File: src/rtl/mem_arbiter_pkg.sv
// Shared types and defaults for the two-port memory arbiter.
// Arbitration policy is chosen by the MEMARB_RR_EN macro (see mem_arbiter_arb2).
package mem_arbiter_pkg;

  typedef enum logic [1:0] {
    IDLE  = 2'd0,
    ISSUE = 2'd1,
    RESP  = 2'd2
  } state_e;

  typedef enum logic {
    OWN_IF = 1'b0,
    OWN_LS = 1'b1
  } owner_e;

  localparam int DEPTH_WORDS_DEF = 1024;

endpackage

File: src/rtl/mem_arbiter_if.sv
// Bundles the IF/LS valid-ready channels and the memory strobe/address/data.
// The slave modport is the arbiter's view; master is the requester/memory side.
interface mem_arbiter_if #(
  parameter int AW = 32,
  parameter int DW = 32
);
  logic          if_req_valid;
  logic          if_req_ready;
  logic [AW-1:0] if_req_addr;
  logic          if_resp_valid;
  logic          if_resp_ready;
  logic [DW-1:0] if_resp_data;
  logic          if_resp_err;

  logic          ls_req_valid;
  logic          ls_req_ready;
  logic [AW-1:0] ls_req_addr;
  logic          ls_resp_valid;
  logic          ls_resp_ready;
  logic [DW-1:0] ls_resp_data;
  logic          ls_resp_err;

  logic          mem_strb;
  logic [AW-1:0] mem_addr;
  logic [DW-1:0] mem_rdata;

  modport slave (
    input  if_req_valid, if_req_addr, if_resp_ready,
    input  ls_req_valid, ls_req_addr, ls_resp_ready,
    input  mem_rdata,
    output if_req_ready, if_resp_valid, if_resp_data, if_resp_err,
    output ls_req_ready, ls_resp_valid, ls_resp_data, ls_resp_err,
    output mem_strb, mem_addr
  );

  modport master (
    output if_req_valid, if_req_addr, if_resp_ready,
    output ls_req_valid, ls_req_addr, ls_resp_ready,
    output mem_rdata,
    input  if_req_ready, if_resp_valid, if_resp_data, if_resp_err,
    input  ls_req_ready, ls_resp_valid, ls_resp_data, ls_resp_err,
    input  mem_strb, mem_addr
  );
endinterface

File: src/rtl/mem_arbiter_arb2.sv
// Two-way grant: bit 0 = IF, bit 1 = LS. With MEMARB_RR_EN defined a 1-bit
// last-grant pointer alternates on ties; otherwise LS has fixed priority.
module mem_arbiter_arb2
  import mem_arbiter_pkg::*;
(
  input  logic       clk,
  input  logic       rstn,
  input  logic [1:0] req,
  input  logic       hs,
  output logic [1:0] gnt
);

`ifdef MEMARB_RR_EN
  owner_e ptr_q, ptr_d;

  // Reset value marks IF as last granted so that LS wins the first tie.
  always_ff @(posedge clk or negedge rstn) begin
    if (!rstn) ptr_q <= OWN_IF;
    else       ptr_q <= ptr_d;
  end

  always_comb begin
    gnt   = req;
    ptr_d = ptr_q;
    if (&req) gnt = (ptr_q == OWN_LS) ? 2'b01 : 2'b10;
    if (hs)   ptr_d = gnt[1] ? OWN_LS : OWN_IF;
  end
`else
  logic unused_rr;
  assign unused_rr = &{1'b0, clk, rstn, hs};

  always_comb begin
    gnt = req;
    if (&req) gnt = 2'b10;
  end
`endif

endmodule

File: src/rtl/mem_arbiter.sv
// Shares one single-read-port memory between IF and LS, one transaction at a time.
// Arbitration policy: round-robin when MEMARB_RR_EN is defined, LS-first otherwise.
module mem_arbiter
  import mem_arbiter_pkg::*;
#(
  parameter int AW          = 32,
  parameter int DW          = 32,
  parameter int DEPTH_WORDS = DEPTH_WORDS_DEF
) (
  input  logic          clk,
  input  logic          rstn,
  mem_arbiter_if.slave  bus
);

  localparam logic [AW:0] LIMIT = (AW+1)'(64'(DEPTH_WORDS) * 64'd4);

  state_e        state_q, state_d;
  owner_e        own_q, own_d;
  logic [AW-1:0] addr_q, addr_d;
  logic          err_q, err_d;

  logic [1:0]    gnt;
  logic          hs;
  logic          resp_rdy;
  logic [DW-1:0] resp_data;
  logic          if_own, ls_own;

  mem_arbiter_arb2 u_arb2 (
    .clk  (clk),
    .rstn (rstn),
    .req  ({bus.ls_req_valid, bus.if_req_valid}),
    .hs   (hs),
    .gnt  (gnt)
  );

  // Ready is gated by rstn so nothing is accepted while reset is held.
  assign hs = (state_q == IDLE) && rstn && (|gnt);

  assign bus.if_req_ready = hs & gnt[0];
  assign bus.ls_req_ready = hs & gnt[1];

  assign bus.mem_strb = (state_q == ISSUE);
  assign bus.mem_addr = bus.mem_strb ? addr_q : '0;

  assign if_own    = (state_q == RESP) && (own_q == OWN_IF);
  assign ls_own    = (state_q == RESP) && (own_q == OWN_LS);
  assign resp_data = err_q ? '0 : bus.mem_rdata;
  assign resp_rdy  = (own_q == OWN_LS) ? bus.ls_resp_ready : bus.if_resp_ready;

  assign bus.if_resp_valid = if_own;
  assign bus.if_resp_data  = if_own ? resp_data : '0;
  assign bus.if_resp_err   = if_own & err_q;
  assign bus.ls_resp_valid = ls_own;
  assign bus.ls_resp_data  = ls_own ? resp_data : '0;
  assign bus.ls_resp_err   = ls_own & err_q;

  always_comb begin
    state_d = state_q;
    own_d   = own_q;
    addr_d  = addr_q;
    err_d   = err_q;
    case (state_q)
      IDLE: begin
        if (hs) begin
          own_d   = gnt[1] ? OWN_LS : OWN_IF;
          addr_d  = gnt[1] ? bus.ls_req_addr : bus.if_req_addr;
          err_d   = ({1'b0, addr_d} >= LIMIT);
          state_d = err_d ? RESP : ISSUE;
        end
      end
      ISSUE:   state_d = RESP;
      RESP:    if (resp_rdy) state_d = IDLE;
      default: state_d = IDLE;
    endcase
  end

  always_ff @(posedge clk or negedge rstn) begin
    if (!rstn) state_q <= IDLE;
    else       state_q <= state_d;
  end

  // Transaction context is only observed in ISSUE/RESP, so it needs no reset.
  always_ff @(posedge clk) begin
    own_q  <= own_d;
    addr_q <= addr_d;
    err_q  <= err_d;
  end

endmodule
File: src/flat_wrapper.sv
// flat-port wrapper written by rule: the top's interface ports become plain ports
module mem_arbiter_flat import mem_arbiter_pkg::*;
#(
  parameter int AW          = 32,
  parameter int DW          = 32,
  parameter int DEPTH_WORDS = DEPTH_WORDS_DEF
)
  (clk, rstn, bus_if_req_valid, bus_if_req_addr, bus_if_resp_ready, bus_ls_req_valid, bus_ls_req_addr, bus_ls_resp_ready, bus_mem_rdata, bus_if_req_ready, bus_if_resp_valid, bus_if_resp_data, bus_if_resp_err, bus_ls_req_ready, bus_ls_resp_valid, bus_ls_resp_data, bus_ls_resp_err, bus_mem_strb, bus_mem_addr);
  mem_arbiter_if #(.AW(AW), .DW(DW)) bus_i ();
  input  logic clk;
  input  logic rstn;
  input wire logic [$bits(bus_i.if_req_valid)-1:0] bus_if_req_valid;
  input wire logic [$bits(bus_i.if_req_addr)-1:0] bus_if_req_addr;
  input wire logic [$bits(bus_i.if_resp_ready)-1:0] bus_if_resp_ready;
  input wire logic [$bits(bus_i.ls_req_valid)-1:0] bus_ls_req_valid;
  input wire logic [$bits(bus_i.ls_req_addr)-1:0] bus_ls_req_addr;
  input wire logic [$bits(bus_i.ls_resp_ready)-1:0] bus_ls_resp_ready;
  input wire logic [$bits(bus_i.mem_rdata)-1:0] bus_mem_rdata;
  output wire logic [$bits(bus_i.if_req_ready)-1:0] bus_if_req_ready;
  output wire logic [$bits(bus_i.if_resp_valid)-1:0] bus_if_resp_valid;
  output wire logic [$bits(bus_i.if_resp_data)-1:0] bus_if_resp_data;
  output wire logic [$bits(bus_i.if_resp_err)-1:0] bus_if_resp_err;
  output wire logic [$bits(bus_i.ls_req_ready)-1:0] bus_ls_req_ready;
  output wire logic [$bits(bus_i.ls_resp_valid)-1:0] bus_ls_resp_valid;
  output wire logic [$bits(bus_i.ls_resp_data)-1:0] bus_ls_resp_data;
  output wire logic [$bits(bus_i.ls_resp_err)-1:0] bus_ls_resp_err;
  output wire logic [$bits(bus_i.mem_strb)-1:0] bus_mem_strb;
  output wire logic [$bits(bus_i.mem_addr)-1:0] bus_mem_addr;
  assign bus_i.if_req_valid = bus_if_req_valid;
  assign bus_i.if_req_addr = bus_if_req_addr;
  assign bus_i.if_resp_ready = bus_if_resp_ready;
  assign bus_i.ls_req_valid = bus_ls_req_valid;
  assign bus_i.ls_req_addr = bus_ls_req_addr;
  assign bus_i.ls_resp_ready = bus_ls_resp_ready;
  assign bus_i.mem_rdata = bus_mem_rdata;
  assign bus_if_req_ready = bus_i.if_req_ready;
  assign bus_if_resp_valid = bus_i.if_resp_valid;
  assign bus_if_resp_data = bus_i.if_resp_data;
  assign bus_if_resp_err = bus_i.if_resp_err;
  assign bus_ls_req_ready = bus_i.ls_req_ready;
  assign bus_ls_resp_valid = bus_i.ls_resp_valid;
  assign bus_ls_resp_data = bus_i.ls_resp_data;
  assign bus_ls_resp_err = bus_i.ls_resp_err;
  assign bus_mem_strb = bus_i.mem_strb;
  assign bus_mem_addr = bus_i.mem_addr;
  mem_arbiter #(.AW(AW), .DW(DW), .DEPTH_WORDS(DEPTH_WORDS)) u_core (.clk(clk), .rstn(rstn), .bus(bus_i));
endmodule
File: config.mk
export PLATFORM = ihp-sg13g2
export DESIGN_NAME = mem_arbiter_flat
export DESIGN_NICKNAME = d
export VERILOG_FILES = /design/src/rtl/mem_arbiter_pkg.sv /design/src/rtl/mem_arbiter_if.sv /design/src/rtl/mem_arbiter_arb2.sv /design/src/rtl/mem_arbiter.sv /design/src/flat_wrapper.sv
export SDC_FILE = /design/constraint.sdc
export NUM_CORES = 1
export LEC_CHECK = 0
export ABC_CLOCK_PERIOD_IN_PS = 1800
export BUFFER_PORTS_ARGS = -buffer_cell sg13g2_buf_2
export CORE_MARGIN = 18
export CORE_UTILIZATION = 47
export DETAILED_ROUTE_END_ITERATION = 8
export HOLD_SLACK_MARGIN = 0.15
export PLACE_DENSITY = 0.87
export SLEW_MARGIN = 10
export SYNTH_ARGS = -nofsm -noshare
export SYNTH_HDL_FRONTEND = slang
export SYNTH_HIERARCHICAL = 1
export SYNTH_SLANG_ARGS = --single-unit
File: constraint.sdc
create_clock -name clk -period 1.8 [get_ports clk]
set_clock_uncertainty 0.2 [all_clocks]
set_input_delay 0.27 -clock clk [delete_from_list [all_inputs] [get_ports clk]]
set_output_delay 0.27 -clock clk [all_outputs]
set_load 0.005 [all_outputs]
==> metrics.md <==
| Metric | Value |
|---|---|
| Sw Share | `0.2754` |
| Critical-path top delay cell | `dlygate4sd3_1` |
| Most common cell in the netlist | `nor2_1` |
| Sequential Power Share | `0.515` |
| GRT Total Usage | `0.1610` |
| Kind of critical path | `input port to flop` |
| Fin. max-slew vios | `0` |
| Clock Latency Late Sink | `230 ps` |
| Final non-filler cell total | `724` |
| Chip Width | `133.9 um` |
| Synth top cells by count | `nor2_1 (100), a21oi_1 (67), dfrbpq_1 (36)` |
| Vias in the first global route | `3996` |
| Wire per inst | `35.28 um` |
| WP data required | `1700 ps` |
| Slew @ Worst Pin | `314.1 ps` |
| Crit path buffers/inverters | `4` |
| FF+latch count, synth | `36` |
| Area occupied by multi-input gates | `2491 um^2` |
| Post-Syn Instances | `364` |
| Gr ovfl total | `0` |
| Crit path to | `u_core/addr_q[30]` |
| Post-DP HPWL | `12710 um` |
| TAP cells | `0` |
| Hold path depth | `4` |
| Starting Density | `0.4893` |
| Hold Crit Class | `input port to flop` |
| Post-Route WL | `25540 um` |
| Residual DRC count | `0` |
| Crit path cell chain | `buf_2 > nor2b_2 > o21ai_1 > nor3_2 > buf_8 > buf_1 > nor2_1 > a21oi_1 > dlygate4sd3_1` |
| Sequential-to-total area share from yosys stat | `0.3915` |
| Area of the core | `9208 um^2` |
| Crit path DAT | `1740 ps` |
| Flop2flop setup slack | `70 ps` |
| # port buffers | `204` |
| Cell taking the most area after synthesis | `dfrbpq_1` |
| Die ar. | `17930 um^2` |
| Failing checks | `negative setup slack` |
| Final Power | `2960 uW` |
| Internal cell power | `2145 uW` |
| Rows | `25` |
| First-pass GRT wire length | `31350 um` |
| Max IR drop VDD | `6.950 mV` |
| Pwr Density | `345.7 nW/um^2` |
| Reg-to-reg endpoint | `u_core/addr_q[30]` |
| CP Max Fanout | `8` |
| Final net count | `824` |
| Placed instance count | `612` |
| RR Startpoint | `u_core/state_q[0]` |
| H-tree depth | `3` |
| Max-slew headroom | `0.8747` |
| Gpl congestion | `0.5708` |
| TritonCTS buffer count | `9` |
| Final hold viol count | `0` |
| Drt initial violations | `790` |
| Largest net degree at the start of global routing | `9` |
| Mean Syn Cell Area | `12.38 um^2` |
| Deepest clock path buffer count | `2` |
| Clock root cell | `buf_4` |
| Final Hold Slack | `147.6 ps` |
| Netlist cell types | `21` |
| Die height | `133.9 um` |
| Critical Path Max Stage Delay | `410 ps` |
| Number of diodes | `0` |
| Final setup fails | `6` |
| Leakage power | `0.1493 uW` |
| Synth Cell Area | `4505 um^2` |
| Final WS setup | `-48.33 ps` |
| Outcome | `complete, but fails checks` |
| Worst path depth | `9` |
| Worst setup startpoint | `bus_ls_req_valid` |
| Share of cells above drive strength 1 | `0.3343` |
| CP Capture Type | `flop` |
| Minimum clock period | `1848 ps` |
| R2R depth | `6` |
| Startpoint types | `input port` |
| FILL cells | `207` |
| Clock share of power | `0.149` |
| Reg clk slew, reported paths | `50 ps` |
| Initial antenna violation count | `0` |
| CTS tree | `done` |
| FMAX | `0.5410 GHz` |
| Period utilization | `1.027` |
| Ys Warns | `5` |
| Post-synth top flop | `dfrbpq_1` |
| Antenna Nets Post-Route | `0` |
| P&R area growth vs syn | `90.05%` |
| Final core utilization | `0.9299` |
| Vias per std cell | `6.482` |
| Synth top area share | `0.3915` |
| Largest cells by area after synthesis | `dfrbpq_1 (39%), nor2_1 (16%), a21oi_1 (13%)` |
| Max-fanout violation count | `0` |
| Worst slack, placed | `139.6 ps` |
| Storage element area | `1764 um^2` |
| Detailed Routing Iterations Pass 1 | `5` |
| Sw Pwr | `815.2 uW` |
| Max Cap Viol | `0` |
| Clk sinks | `36` |
| DR vias | `4693` |
| Delay-heaviest family, CP | `buffers and inverters` |
| Logic pwr share | `0.336` |
| Ports | `205` |
[layout make-up]
class,instances,area share
timing repair buffer,345,0.4545
sequential,36,0.2060
tie,34,0.02882
clock buffer,9,0.01526
inverter,3,0.001907
multi-input combinational,293,0.2910
clock inverter,4,0.002543
[metrics by stage]
| stage | setup TNS (ps) | cell area (um^2) |
|---|---|---|
| detailed placement | 0 | 6730 |
| finish | -81.08 | 8562 |
| global route | -733.1 | 8562 |
| CTS | 0 | 8482 |
| floorplan | 0 | 4745 |
| global placement | 0 | 6730 |
[power by group through the flow]
| stage | sequential [uW] | clock (uW) | combinational (uW) |
|---|---|---|---|
| after floorplan | 1450 | 0 | 267 |
| after global placement | 1470 | 0 | 436 |
| after detailed placement | 1480 | 0 | 464 |
| after CTS | 1470 | 382 | 831 |
| after global routing | 1540 | 464 | 1040 |
| final | 1520 | 441 | 996 |
[per-layer routing]
layer | wire, um | global-route usage | vias up
Metal1 | - | - | 1878
Metal2 | 10770 | 0.4254 | 2205
Metal3 | 9809 | 0.2184 | 586
Metal4 | 4857 | 0.03042 | 24
Metal5 | 103 | 0 | -
[timing repair]
| action | in CTS | in global routing |
|---|---|---|
| hold buffers | 98 | 0 |
| hold endpoints to repair | 36 | 0 |
| setup buffers | 0 | 2 |
| setup endpoints to repair | 0 | 91 |
| resized for setup | 0 | 24 |
[sequential cells by signal (all words and copies together) (netlist names)]
signal,cells
u_core/err_q,1
u_core/own_q,1
u_core/state_q,2
u_core/addr_q,32
[how the worst min path moves through the flow]
| stage | start | end | slack (ps) |
|---|---|---|---|
| after floorplan | u_core/addr_q[0] | u_core/addr_q[0] | 80 |
| after CTS | bus_if_req_addr[23] | u_core/addr_q[23] | 160 |
| after detailed placement | u_core/addr_q[21] | u_core/addr_q[21] | 90 |
| after global placement | u_core/addr_q[7] | u_core/addr_q[7] | 90 |
| final | bus_if_req_addr[23] | u_core/addr_q[23] | 150 |
| after global routing | bus_if_req_addr[23] | u_core/addr_q[23] | 150 |
[logic make-up after synthesis]
family	share of synthesized area
compound gates	0.1442
buf+inv	0.06041
flops	0.3915
mux	0.004027
other cells	0.001611
simple gates	0.3983
[worst register-to-register path: cells and delay by family, from the launching register on]
kind | cells | stage delay, ps
flip-flops | 1 | 230
AO/OA/AOI/OAI | 1 | 110
buffers and inverters | 3 | 710
AND/OR/NAND/NOR | 2 | 340
[placed cells by master, fill, tap and decap left out]
| cell | Yosys | final |
|---|---|---|
| nor3_1 | 3 | 2 |
| nor2_1 | 100 | 100 |
| a21oi_1 | 67 | 66 |
| buf_8 | 1 | 5 |
| o21ai_1 | 3 | 3 |
| inv_1 | 3 | 7 |
| dlygate4sd3_1 | 0 | 97 |
| nor2b_2 | 1 | 3 |
| nor3_2 | 0 | 1 |
| buf_4 | 0 | 14 |
| nand2b_1 | 2 | 1 |
| nand4_1 | 2 | 2 |
| or2_1 | 1 | 1 |
| mux2_1 | 1 | 1 |
| a221oi_1 | 1 | 1 |
| nor4_2 | 1 | 1 |
| a21oi_2 | 0 | 1 |
| dfrbpq_1 | 36 | 36 |
| nand2_1 | 34 | 33 |
| nor2b_1 | 35 | 33 |
| buf_1 | 22 | 23 |
| nand2b_2 | 0 | 1 |
| and2_1 | 35 | 35 |
| nor4_1 | 7 | 7 |
| buf_2 | 8 | 215 |
| tiehi | 1 | 34 |
| nand2_2 | 0 | 1 |
No activity file was read; power rests on OpenSTA's default activity.
